[src/rtl/dlx_decode_pkg.sv]
// Shared constants for the DLX decode stage: opcodes, instruction field positions,
// control-word bit indices and an opcode classifier.
package dlx_decode_pkg;

  localparam int unsigned INSTR_W = 32;
  localparam int unsigned CTRL_W  = 8;

  localparam int unsigned OPCODE_MSB = 31;
  localparam int unsigned OPCODE_LSB = 26;
  localparam int unsigned RS1_MSB    = 25;
  localparam int unsigned RS1_LSB    = 21;
  localparam int unsigned RS2_MSB    = 20;
  localparam int unsigned RS2_LSB    = 16;
  localparam int unsigned RD_I_MSB   = 20;
  localparam int unsigned RD_I_LSB   = 16;
  localparam int unsigned RD_R_MSB   = 15;
  localparam int unsigned RD_R_LSB   = 11;

  localparam logic [5:0] OP_RTYPE = 6'h00;
  localparam logic [5:0] OP_J     = 6'h02;
  localparam logic [5:0] OP_JAL   = 6'h03;
  localparam logic [5:0] OP_BEQZ  = 6'h04;
  localparam logic [5:0] OP_BNEZ  = 6'h05;
  localparam logic [5:0] OP_JR    = 6'h12;
  localparam logic [5:0] OP_JALR  = 6'h13;
  localparam logic [5:0] OP_LW    = 6'h23;
  localparam logic [5:0] OP_SW    = 6'h2B;

  // Control word layout, MSB first.
  localparam int unsigned CTRL_REG_WR_EN = 7;
  localparam int unsigned CTRL_MEM_RD_EN = 6;
  localparam int unsigned CTRL_MEM_WR_EN = 5;
  localparam int unsigned CTRL_WB_SEL    = 4;
  localparam int unsigned CTRL_IMM_INST  = 3;
  localparam int unsigned CTRL_BRANCH    = 2;
  localparam int unsigned CTRL_JUMP      = 1;
  localparam int unsigned CTRL_JUMP_USE_R = 0;

  typedef enum logic [3:0] {
    ClsRtype,
    ClsLoad,
    ClsStore,
    ClsBranch,
    ClsJump,
    ClsJumpLink,
    ClsJumpReg,
    ClsJumpRegLink,
    ClsAluImm
  } instr_class_e;

  function automatic instr_class_e classify(input logic [5:0] opcode);
    instr_class_e cls;
    case (opcode)
      OP_RTYPE:         cls = ClsRtype;
      OP_LW:            cls = ClsLoad;
      OP_SW:            cls = ClsStore;
      OP_BEQZ, OP_BNEZ: cls = ClsBranch;
      OP_J:             cls = ClsJump;
      OP_JAL:           cls = ClsJumpLink;
      OP_JR:            cls = ClsJumpReg;
      OP_JALR:          cls = ClsJumpRegLink;
      default:          cls = ClsAluImm;
    endcase
    return cls;
  endfunction

endpackage

[src/rtl/decode_regbank.sv]
// Register bank with two combinational read ports; r0 is hard-wired to zero.
// Define DECODE_WB_BYPASS_EN to forward same-cycle write data to the read ports.
module decode_regbank #(
  parameter int unsigned DATA_WIDTH     = 32,
  parameter int unsigned REG_ADDR_WIDTH = 5
) (
  input  logic                      clk,
  input  logic                      rst_n,
  input  logic                      wr_en,
  input  logic [REG_ADDR_WIDTH-1:0] wr_addr,
  input  logic [DATA_WIDTH-1:0]     wr_data,
  input  logic [REG_ADDR_WIDTH-1:0] rd_addr_a,
  input  logic [REG_ADDR_WIDTH-1:0] rd_addr_b,
  output logic [DATA_WIDTH-1:0]     rd_data_a,
  output logic [DATA_WIDTH-1:0]     rd_data_b
);

  localparam int unsigned DEPTH = 2 ** REG_ADDR_WIDTH;

  logic [DATA_WIDTH-1:0] bank_q [DEPTH];
  logic                  wr_active;

  assign wr_active = wr_en & (wr_addr != '0);

  always_ff @(posedge clk) begin
    if (!rst_n) begin
      for (int i = 0; i < int'(DEPTH); i++) begin
        bank_q[i] <= '0;
      end
    end else if (wr_active) begin
      bank_q[wr_addr] <= wr_data;
    end
  end

  always_comb begin
    rd_data_a = bank_q[rd_addr_a];
    rd_data_b = bank_q[rd_addr_b];
`ifdef DECODE_WB_BYPASS_EN
    if (wr_active && (wr_addr == rd_addr_a)) rd_data_a = wr_data;
    if (wr_active && (wr_addr == rd_addr_b)) rd_data_b = wr_data;
`endif
    if (rd_addr_a == '0) rd_data_a = '0;
    if (rd_addr_b == '0) rd_data_b = '0;
  end

endmodule

[src/rtl/decode_stage_hz.sv]
// DLX decode stage with load-use interlock, flush and back-pressure feeding an ID/EX register.
// Define DECODE_WB_BYPASS_EN to make same-cycle write-back visible to decode reads.
module decode_stage_hz
  import dlx_decode_pkg::*;
#(
  parameter int unsigned PC_WIDTH        = 20,
  parameter int unsigned DATA_WIDTH      = 32,
  parameter int unsigned REG_ADDR_WIDTH  = 5,
  parameter int unsigned IMEDIATE_WIDTH  = 16,
  parameter int unsigned PC_OFFSET_WIDTH = 26,
  parameter int unsigned LINK_REG        = 31
) (
  input  logic                       clk,
  input  logic                       rst_n,
  input  logic [INSTR_W-1:0]         instruction_in,
  input  logic [PC_WIDTH-1:0]        new_pc_in,
  input  logic                       valid_in,
  input  logic                       flush_in,
  input  logic                       ex_stall_in,
  input  logic                       wb_write_enable,
  input  logic [REG_ADDR_WIDTH-1:0]  wb_reg_wr_addr,
  input  logic [DATA_WIDTH-1:0]      wb_write_data,
  output logic                       stall_out,
  output logic                       valid_out,
  output logic [INSTR_W-1:0]         instruction_out,
  output logic [PC_WIDTH-1:0]        new_pc_out,
  output logic [REG_ADDR_WIDTH-1:0]  rs1_addr_out,
  output logic [REG_ADDR_WIDTH-1:0]  rs2_addr_out,
  output logic [REG_ADDR_WIDTH-1:0]  reg_wr_addr_out,
  output logic [CTRL_W-1:0]          ctrl_out,
  output logic [DATA_WIDTH-1:0]      constant_out,
  output logic [DATA_WIDTH-1:0]      data_alu_a_out,
  output logic [DATA_WIDTH-1:0]      data_alu_b_out,
  output logic [PC_OFFSET_WIDTH-1:0] pc_offset_out
);

  logic [5:0]                  opcode;
  instr_class_e                instr_class;
  logic [REG_ADDR_WIDTH-1:0]   rs1, rs2, rd_r, rd_i, dest;
  logic [CTRL_W-1:0]           ctrl_dec;
  logic                        uses_rs2;
  logic [DATA_WIDTH-1:0]       rs1_data, rs2_data, imm_ext;
  logic [IMEDIATE_WIDTH-1:0]   imm;
  logic                        hazard, load_entry;

  logic                        valid_d, valid_q;
  logic [INSTR_W-1:0]          instr_d, instr_q;
  logic [PC_WIDTH-1:0]         pc_d, pc_q;
  logic [REG_ADDR_WIDTH-1:0]   rs1_d, rs1_q, rs2_d, rs2_q, rd_d, rd_q;
  logic [CTRL_W-1:0]           ctrl_d, ctrl_q;
  logic [DATA_WIDTH-1:0]       const_d, const_q, a_d, a_q, b_d, b_q;
  logic [PC_OFFSET_WIDTH-1:0]  off_d, off_q;

  assign opcode      = instruction_in[OPCODE_MSB:OPCODE_LSB];
  assign instr_class = classify(opcode);
  assign rs1         = REG_ADDR_WIDTH'(instruction_in[RS1_MSB:RS1_LSB]);
  assign rs2         = REG_ADDR_WIDTH'(instruction_in[RS2_MSB:RS2_LSB]);
  assign rd_r        = REG_ADDR_WIDTH'(instruction_in[RD_R_MSB:RD_R_LSB]);
  assign rd_i        = REG_ADDR_WIDTH'(instruction_in[RD_I_MSB:RD_I_LSB]);
  assign imm         = instruction_in[IMEDIATE_WIDTH-1:0];
  assign imm_ext     = {{(DATA_WIDTH - IMEDIATE_WIDTH){imm[IMEDIATE_WIDTH-1]}}, imm};

  decode_regbank #(
    .DATA_WIDTH     (DATA_WIDTH),
    .REG_ADDR_WIDTH (REG_ADDR_WIDTH)
  ) u_regbank (
    .clk       (clk),
    .rst_n     (rst_n),
    .wr_en     (wb_write_enable),
    .wr_addr   (wb_reg_wr_addr),
    .wr_data   (wb_write_data),
    .rd_addr_a (rs1),
    .rd_addr_b (rs2),
    .rd_data_a (rs1_data),
    .rd_data_b (rs2_data)
  );

  // Non-writing classes report destination 0 so EX never sees a stale write target.
  always_comb begin
    ctrl_dec = '0;
    uses_rs2 = 1'b0;
    dest     = '0;
    unique case (instr_class)
      ClsRtype: begin
        ctrl_dec[CTRL_REG_WR_EN] = 1'b1;
        uses_rs2                 = 1'b1;
        dest                     = rd_r;
      end
      ClsLoad: begin
        ctrl_dec[CTRL_REG_WR_EN] = 1'b1;
        ctrl_dec[CTRL_MEM_RD_EN] = 1'b1;
        ctrl_dec[CTRL_WB_SEL]    = 1'b1;
        dest                     = rd_i;
      end
      ClsStore: begin
        ctrl_dec[CTRL_MEM_WR_EN] = 1'b1;
        uses_rs2                 = 1'b1;
      end
      ClsBranch: ctrl_dec[CTRL_BRANCH] = 1'b1;
      ClsJump:   ctrl_dec[CTRL_JUMP]   = 1'b1;
      ClsJumpLink: begin
        ctrl_dec[CTRL_JUMP]      = 1'b1;
        ctrl_dec[CTRL_REG_WR_EN] = 1'b1;
        dest                     = REG_ADDR_WIDTH'(LINK_REG);
      end
      ClsJumpReg: begin
        ctrl_dec[CTRL_JUMP]       = 1'b1;
        ctrl_dec[CTRL_JUMP_USE_R] = 1'b1;
      end
      ClsJumpRegLink: begin
        ctrl_dec[CTRL_JUMP]       = 1'b1;
        ctrl_dec[CTRL_JUMP_USE_R] = 1'b1;
        ctrl_dec[CTRL_REG_WR_EN]  = 1'b1;
        dest                      = REG_ADDR_WIDTH'(LINK_REG);
      end
      default: begin
        ctrl_dec[CTRL_IMM_INST]  = 1'b1;
        ctrl_dec[CTRL_REG_WR_EN] = 1'b1;
        dest                     = rd_i;
      end
    endcase
    if (dest == '0) ctrl_dec[CTRL_REG_WR_EN] = 1'b0;
  end

  // Load in ID/EX whose result a decoding instruction needs: insert one bubble.
  assign hazard = valid_in & valid_q & ctrl_q[CTRL_MEM_RD_EN] & (rd_q != '0) &
                  ((rs1 == rd_q) | (uses_rs2 & (rs2 == rd_q)));

  assign stall_out  = ex_stall_in | (hazard & ~flush_in);
  assign load_entry = valid_in & ~flush_in & ~hazard;

  always_comb begin
    valid_d = 1'b0;
    instr_d = '0;
    pc_d    = '0;
    rs1_d   = '0;
    rs2_d   = '0;
    rd_d    = '0;
    ctrl_d  = '0;
    const_d = '0;
    a_d     = '0;
    b_d     = '0;
    off_d   = '0;
    if (ex_stall_in) begin
      valid_d = valid_q;
      instr_d = instr_q;
      pc_d    = pc_q;
      rs1_d   = rs1_q;
      rs2_d   = rs2_q;
      rd_d    = rd_q;
      ctrl_d  = ctrl_q;
      const_d = const_q;
      a_d     = a_q;
      b_d     = b_q;
      off_d   = off_q;
    end else if (load_entry) begin
      valid_d = 1'b1;
      instr_d = instruction_in;
      pc_d    = new_pc_in;
      rs1_d   = rs1;
      rs2_d   = rs2;
      rd_d    = dest;
      ctrl_d  = ctrl_dec;
      const_d = imm_ext;
      a_d     = rs1_data;
      b_d     = rs2_data;
      off_d   = instruction_in[PC_OFFSET_WIDTH-1:0];
    end
  end

  always_ff @(posedge clk) begin
    if (!rst_n) begin
      valid_q <= 1'b0;
      instr_q <= '0;
      pc_q    <= '0;
      rs1_q   <= '0;
      rs2_q   <= '0;
      rd_q    <= '0;
      ctrl_q  <= '0;
      const_q <= '0;
      a_q     <= '0;
      b_q     <= '0;
      off_q   <= '0;
    end else begin
      valid_q <= valid_d;
      instr_q <= instr_d;
      pc_q    <= pc_d;
      rs1_q   <= rs1_d;
      rs2_q   <= rs2_d;
      rd_q    <= rd_d;
      ctrl_q  <= ctrl_d;
      const_q <= const_d;
      a_q     <= a_d;
      b_q     <= b_d;
      off_q   <= off_d;
    end
  end

  assign valid_out       = valid_q;
  assign instruction_out = instr_q;
  assign new_pc_out      = pc_q;
  assign rs1_addr_out    = rs1_q;
  assign rs2_addr_out    = rs2_q;
  assign reg_wr_addr_out = rd_q;
  assign ctrl_out        = ctrl_q;
  assign constant_out    = const_q;
  assign data_alu_a_out  = a_q;
  assign data_alu_b_out  = b_q;
  assign pc_offset_out   = off_q;

endmodule

[config.mk]
export PLATFORM = asap7
export DESIGN_NAME = decode_stage_hz
export DESIGN_NICKNAME = d
export VERILOG_FILES = /design/src/rtl/dlx_decode_pkg.sv /design/src/rtl/decode_regbank.sv /design/src/rtl/decode_stage_hz.sv
export SDC_FILE = /design/constraint.sdc
export NUM_CORES = 2
export LEC_CHECK = 0
export ABC_CLOCK_PERIOD_IN_PS = 460
export BUFFER_PORTS_ARGS = -buffer_cell BUFx2_ASAP7_75t_R
export CORE_AREA = 3 3 54.4 54.6
export CORNER = TC
export CTS_BUF_LIST = BUFx16f_ASAP7_75t_R
export DETAILED_ROUTE_END_ITERATION = 7
export DIE_AREA = 0 0 57.4 57.6
export SLEW_MARGIN = 20
export SYNTH_ARGS = -nofsm -noshare
export SYNTH_HDL_FRONTEND = slang
export SYNTH_SLANG_ARGS = --single-unit
export TNS_END_PERCENT = 1
[constraint.sdc]
# times in ps, capacitances in fF
create_clock -name clk -period 460 [get_ports clk]
set_clock_uncertainty 20 [all_clocks]
set_input_delay 69 -clock clk [delete_from_list [all_inputs] [get_ports clk]]
set_output_delay 69 -clock clk [all_outputs]
set_load 0.5 [all_outputs]
Word-level counts from Yosys, hierarchy flattened
Memory sizes are Yosys's and may differ from the RTL's.
Index checks and enable logic that the tools add are counted.

storage, ports and cells
  flip-flop bits (word level) = 198
  RAM bits = 1024
  bits of input ports = 95
  output and inout port bits = 199
  word-level logic and storage cells = 88
  memories = 1

memory list
  name              depth  bits a word  read ports  clocked after Yosys merged registers in  write ports  line                  text
  u_regbank.bank_q  32     32           2           0                                        32           decode_regbank.sv:20  logic [DATA_WIDTH-1:0] bank_q [DEPTH];

cells by class
  eq/ne operators = 17
  mux-type cells = 31
  bitwise operators = 13
  reduce and logical (&&, ||, !) cells = 15

operators with widths
  operator              number
  $mux W32              7
  $pmux W4 S8           1
  $reduce_or A32 Y1     1
  $mux W26              1
  $mux W20              1
  $mux W5               4
  $eq A4 B3 Y1 const B  4
  $logic_not A5 Y1      3
  $mux W1               15
  $pmux W5 S3           1
  $eq A6 B2 Y1 const B  2
  $eq A6 B3 Y1 const B  2
  $eq A6 B5 Y1 const B  2
  $eq A6 B6 Y1 const B  2
  $eq A5 B5 Y1          2
  $reduce_bool A5 Y1    2
  $and A1 B1 Y1         9
  $eq A4 B2 Y1 const B  2
  $mux W8               1
  $reduce_or A2 Y1      4
  $reduce_or A4 Y1      2
  $reduce_or A8 Y1      1
  $logic_not A6 Y1      1
  $eq A4 B1 Y1 const B  1
  3 further kinds       5

Depth between registers and ports, before layout
  depth after elaboration = 12
  gate-level depth with buffers = 10
  mapped depth without buffers = 7

Cells and area by module
Synthesis repeated with hierarchy kept, for this count alone.

unflattened totals
  cells, all modules = 8044
  area, all modules = 918.234 µm²

modules (own cells, without submodules)
  module           instances  cells an instance  area an instance (µm²)  seq. area each (µm²)
  decode_regbank   1          7359               830.375                 289.267
  decode_stage_hz  1          685                87.859                  37.616

Worst setup path after synthesis
No wires, ideal clock.

  kind = input to register
  start point = in instruction_in[31]
  end point = reg a_q[15], in the netlist data_alu_a_out[15]
  library setup time = 18.0 ps
  arrival = 311.5 ps
  required time = 422.0 ps
  slack = 110.5 ps
  stages = 10
  path buffers = 3
  cells stage by stage = BUFx2 > AND4x1 > AOI21x1 > OA31x2 > OA21x2 > BUFx6f > AND2x4 > BUFx4f > AND4x1 > OA21x2

between the ends
  word-level cells in the longest chain between the ends = 12
  elaborated cells between the ends (all ways) = 21
  classes of those cells = 9 x eq/ne; 3 x mux; 5 x bitwise; 4 x reduce/logical

ends and longest elaborated chain
  element                                                  line                    text
  start: declaration                                       decode_stage_hz.sv:15   input logic [INSTR_W-1:0] instruction_in,
  $eq A6 B3 Y1                                             dlx_decode_pkg.sv:53    case (opcode)
  $reduce_or A2 Y1                                         dlx_decode_pkg.sv:53
  $pmux W4 S8 (*)                                          dlx_decode_pkg.sv:53
  $eq A4 B2 Y1 / $logic_not A4 Y1 (equally long branches)  decode_stage_hz.sv:83   unique case (instr_class)
  $reduce_or A2 Y1 (no source line) (*)                    n/a
  $mux W1 (*)                                              decode_stage_hz.sv:83
  $and A1 B1 Y1 (*)                                        decode_stage_hz.sv:127  ((rs1 == rd_q) | (uses_rs2 & (rs2 == rd_q)));
  $or A1 B1 Y1 (*)                                         decode_stage_hz.sv:127
  $and A1 B1 Y1 (*)                                        decode_stage_hz.sv:126  assign hazard = valid_in & valid_q & ctrl_q[CTRL_MEM_RD_EN] & (rd_q != '0) &
  $not A1 Y1 (*)                                           decode_stage_hz.sv:130  assign load_entry = valid_in & ~flush_in & ~hazard;
  $and A1 B1 Y1 (*)                                        decode_stage_hz.sv:130
  $mux W32 (*)                                             decode_stage_hz.sv:156  end else if (load_entry) begin
  end signal: assignment                                   decode_stage_hz.sv:181  a_q <= '0;
  end signal: assignment                                   decode_stage_hz.sv:193  a_q <= a_d;
  end: declaration                                         decode_stage_hz.sv:51   logic [DATA_WIDTH-1:0] const_d, const_q, a_d, a_q, b_d, b_q;

Every way passes the cells marked *; elsewhere a longest branch is shown, timed or not.
A chain may end at the register's enable or synchronous reset.

Worst setup path in the final report
  start point = reg rd_q[4], in the netlist reg_wr_addr_out[4]
  end point = out stall_out

between the ends
  word-level cells in the longest chain between the ends = 6
  elaborated cells between the ends (all ways) = 9
  classes of those cells = 2 x eq/ne; 6 x bitwise; 1 x reduce/logical

ends and longest elaborated chain
  element                   line                    text
  start: declaration        decode_stage_hz.sv:49   logic [REG_ADDR_WIDTH-1:0] rs1_d, rs1_q, rs2_d, rs2_q, rd_d, rd_q;
  start signal: assignment  decode_stage_hz.sv:190  rd_q <= rd_d;
  $eq A5 B5 Y1              decode_stage_hz.sv:127
  $and A1 B1 Y1             decode_stage_hz.sv:127
  $or A1 B1 Y1              decode_stage_hz.sv:127
  $and A1 B1 Y1 (*)         decode_stage_hz.sv:126
  $and A1 B1 Y1 (*)         decode_stage_hz.sv:129  assign stall_out = ex_stall_in | (hazard & ~flush_in);
  $or A1 B1 Y1 (*)          decode_stage_hz.sv:129
  end: declaration          decode_stage_hz.sv:23   output logic stall_out,

Marked as above.

==> metrics.cfg <==
[yosys]
ys_seq_elements=1121
ys_seq_area_share_pct=35.6
ys_async_sr_fraction_pct=0
synth_flop_cell=DFFHQNx1
syn_inst=8135
avgSynthCellArea_um2=0.113
ys_warn_count=1
synth_nets=8230
syn_area_um2=918
synth_cell_type_count=40

[clock_network]
clkSlewWorstSetupHoldPaths_ps=19
cts_tree=built
cts.sinks=1121
cts_made_buffers=60
cts_root_buf=BUFx16f
cts_max_path_buffers=3
clock_latency_ps=104
htree_levels=2

[power_and_ir_drop]
p_int_uw=4260
switching_share_pct=27.7
power_frac_comb_pct=14.2
power.share.clock_pct=36.0
power.leakage_uw=0.950
max-vdd-ir-drop_mv=4.36
p_sw_uw=1640
pwr_density_cell_mw_per_mm2=6140
power_frac_seq_pct=49.8

[finish]
layout_commonest_cell=AO21x1
n_fill_cell=12467
fin_nets=8135
drive_above_1_share_pct=26.2
area_delta_synth_final_pct=4.70
antennaDiodeCount=0
layout_common_cells=AO21x1 (1433), INVx1 (1181), DFFHQNx1 (1121)
instances_no_fill=8661

[grt]
track_usage_pct=11.9
grt_max_degree=138
m3_usage_pct=23.1
grt_pass1_wl_um=47000
grt_util_m4_pct=5.28
grt_pass1_vias=65000
top_usage_layer=M2
gr-total-overflow=0
use_m2_pct=27.3

[floorplan]
start_util_pct=34.8
die-area_mm2=0.00331
die_x_um=57.4
rows=190
ioPinCount=294
fp.coreArea_mm2=0.00263
die_h_um=57.6

[worst_hold_path]
hold_path.class=primary input to flop

[sta]
period_needed_ps=440
tightest_slew_ps=270
grt_setup_unrepaired=no
drv_slew=0
fmax_mhz=2270
post-route-period-util_pct=95.7
final.setup.tns_ps=0
setup_viol=0
hold_viol=0
slew_headroom_pct=15.7

[detailed_routing]
drc=0
drtPass1Iterations=8
viasPerCell=9.23
wl_um=35000
drt_iter0_drc=2600
vias=79951
ant_nets=0
wl_per_cell_um=4.04

[setup_path]
critPathLaunchType=flop
cp.required_ps=371
rrSetupSlack_ps=61
worstSetupPathType=flop to primary output
endpoint_kind=primary output
path_max_fanout=4
worst-endpoint-arrival_ps=351

[placement]
dp_cells=8462
gp_congestion=0.611
hpwl_um=22300
numPortBuffers=293

[run_status]
outcome=finished, final reports clean

[flow_run]
maxCapViolations=0

==> stage by stage <==
stage | cell area (um2) | worst slack (ps) | total power, uW | hold WS, ps | util [%]
after global routing | 961 | 5.20 | 5980 | 9.28 | 36.5
after global placement | 928 | 25.8 | 3850 | 43.3 | 35.2
after floorplan | 918 | 111 | 3670 | 42.9 | -
after CTS | 959 | 1.23 | 5870 | 1.20 | 36.4
after detailed placement | 928 | 29.4 | 3850 | 44.0 | 35.2
final | 961 | 20.0 | 5900 | 15.2 | 36.5
==> flip-flops by register name, summed over array words and instances (netlist names) <==
register and flops:
u_regbank.bank_q 992, data_alu_a_out 32, data_alu_b_out 32, instruction_out 32
new_pc_out 20, ctrl_out 7, reg_wr_addr_out 5, valid_out 1
==> cell type report <==
type / instances / area (um2) / share of cell area, %
Inverter: 1179 / 51.7 / 5.38
Sequential cell: 1121 / 327 / 34.0
Tap cell: 572 / 16.7 / 1.74
Clock buffer: 64 / 20.5 / 2.14
Multi-Input combinational cell: 4967 / 474 / 49.4
Timing Repair Buffer: 711 / 66.0 / 6.87
Clock inverter: 47 / 4.55 / 0.474
==> worst max-delay path, cell delays in order, from the launching register on <==
cell and delay (ps):
DFFHQNx1 68, XNOR2x2 42, OR5x1 46, OA31x2 30, OR3x1 31, NAND2x1 12, BUFx3 21
==> Yosys cell counts, types with 8 or more instances <==
library cell  count  share of area (%)
OR2x2            52               0.50
AO21x1         1433                 14
OA22x2           35               0.56
AOI21x1          15               0.19
AND4x1           25               0.28
BUFx2           813                6.5
AO22x1           67               0.96
AO32x1           84                1.1
OR3x1            47               0.45
OA21x2          116                1.3
OA211x2         626                8.0
AOI211x1          8               0.15
DFFHQNx1       1121                 36
AO222x2          34               0.65
BUFx3            43               0.41
OR4x1           152                1.7
INVx1          1174                5.6
NOR2x1           84               0.80
AND2x2          418                4.0
AND3x1         1031                9.8
BUFx6f            8               0.13
NAND2x1         644                6.1
AO221x1          59               0.94
==> timing repair <==
action	CTS	global route
hold buffers	85	0
endpoints found under the setup margin	1	0
setup buffers	0	0
hold endpoints to repair	50	0
gates resized for setup	1	0
==> layer usage <==
| layer | vias up | routed length [um] |
|---|---|---|
| M1 | 27288 | - |
| M2 | 44015 | 11900 |
| M3 | 7993 | 15800 |
| M4 | 637 | 6140 |
| M5 | 14 | 1110 |
| M6 | 4 | 8 |
| M7 | - | 7 |
==> worst paths after layout <==
check,start,endpoint,cells past startpoint
setup reg to reg,reg_wr_addr_out[4],data_alu_b_out[8],8
setup / recovery,reg_wr_addr_out[4],stall_out,6
hold reg to reg,ctrl_out[0],ctrl_out[0],2
hold / removal,wb_write_data[11],u_regbank.bank_q[13][11],2
==> cells by family (layout without fill, tap and decap cells) <==
logic type | count (synthesis) | after routing | share of synthesized area, %
compound gates | 2486 | 2486 | 27.6
flops | 1121 | 1121 | 35.6
buf+inv | 2047 | 2001 | 12.7
simple gates | 2471 | 2471 | 23.9
xor+xnor | 10 | 10 | 0.180
==> power by group through the flow <==
stage	clock, uW	sequential, uW	combinational (uW)
3_5_place_dp	0	3050	805
3_3_place_gp	0	3050	804
5_1_grt	2190	2930	859
2_1_floorplan	0	3040	630
6_report	2120	2940	840
4_1_cts	2110	2950	819
(Power assumes the default switching activity.)
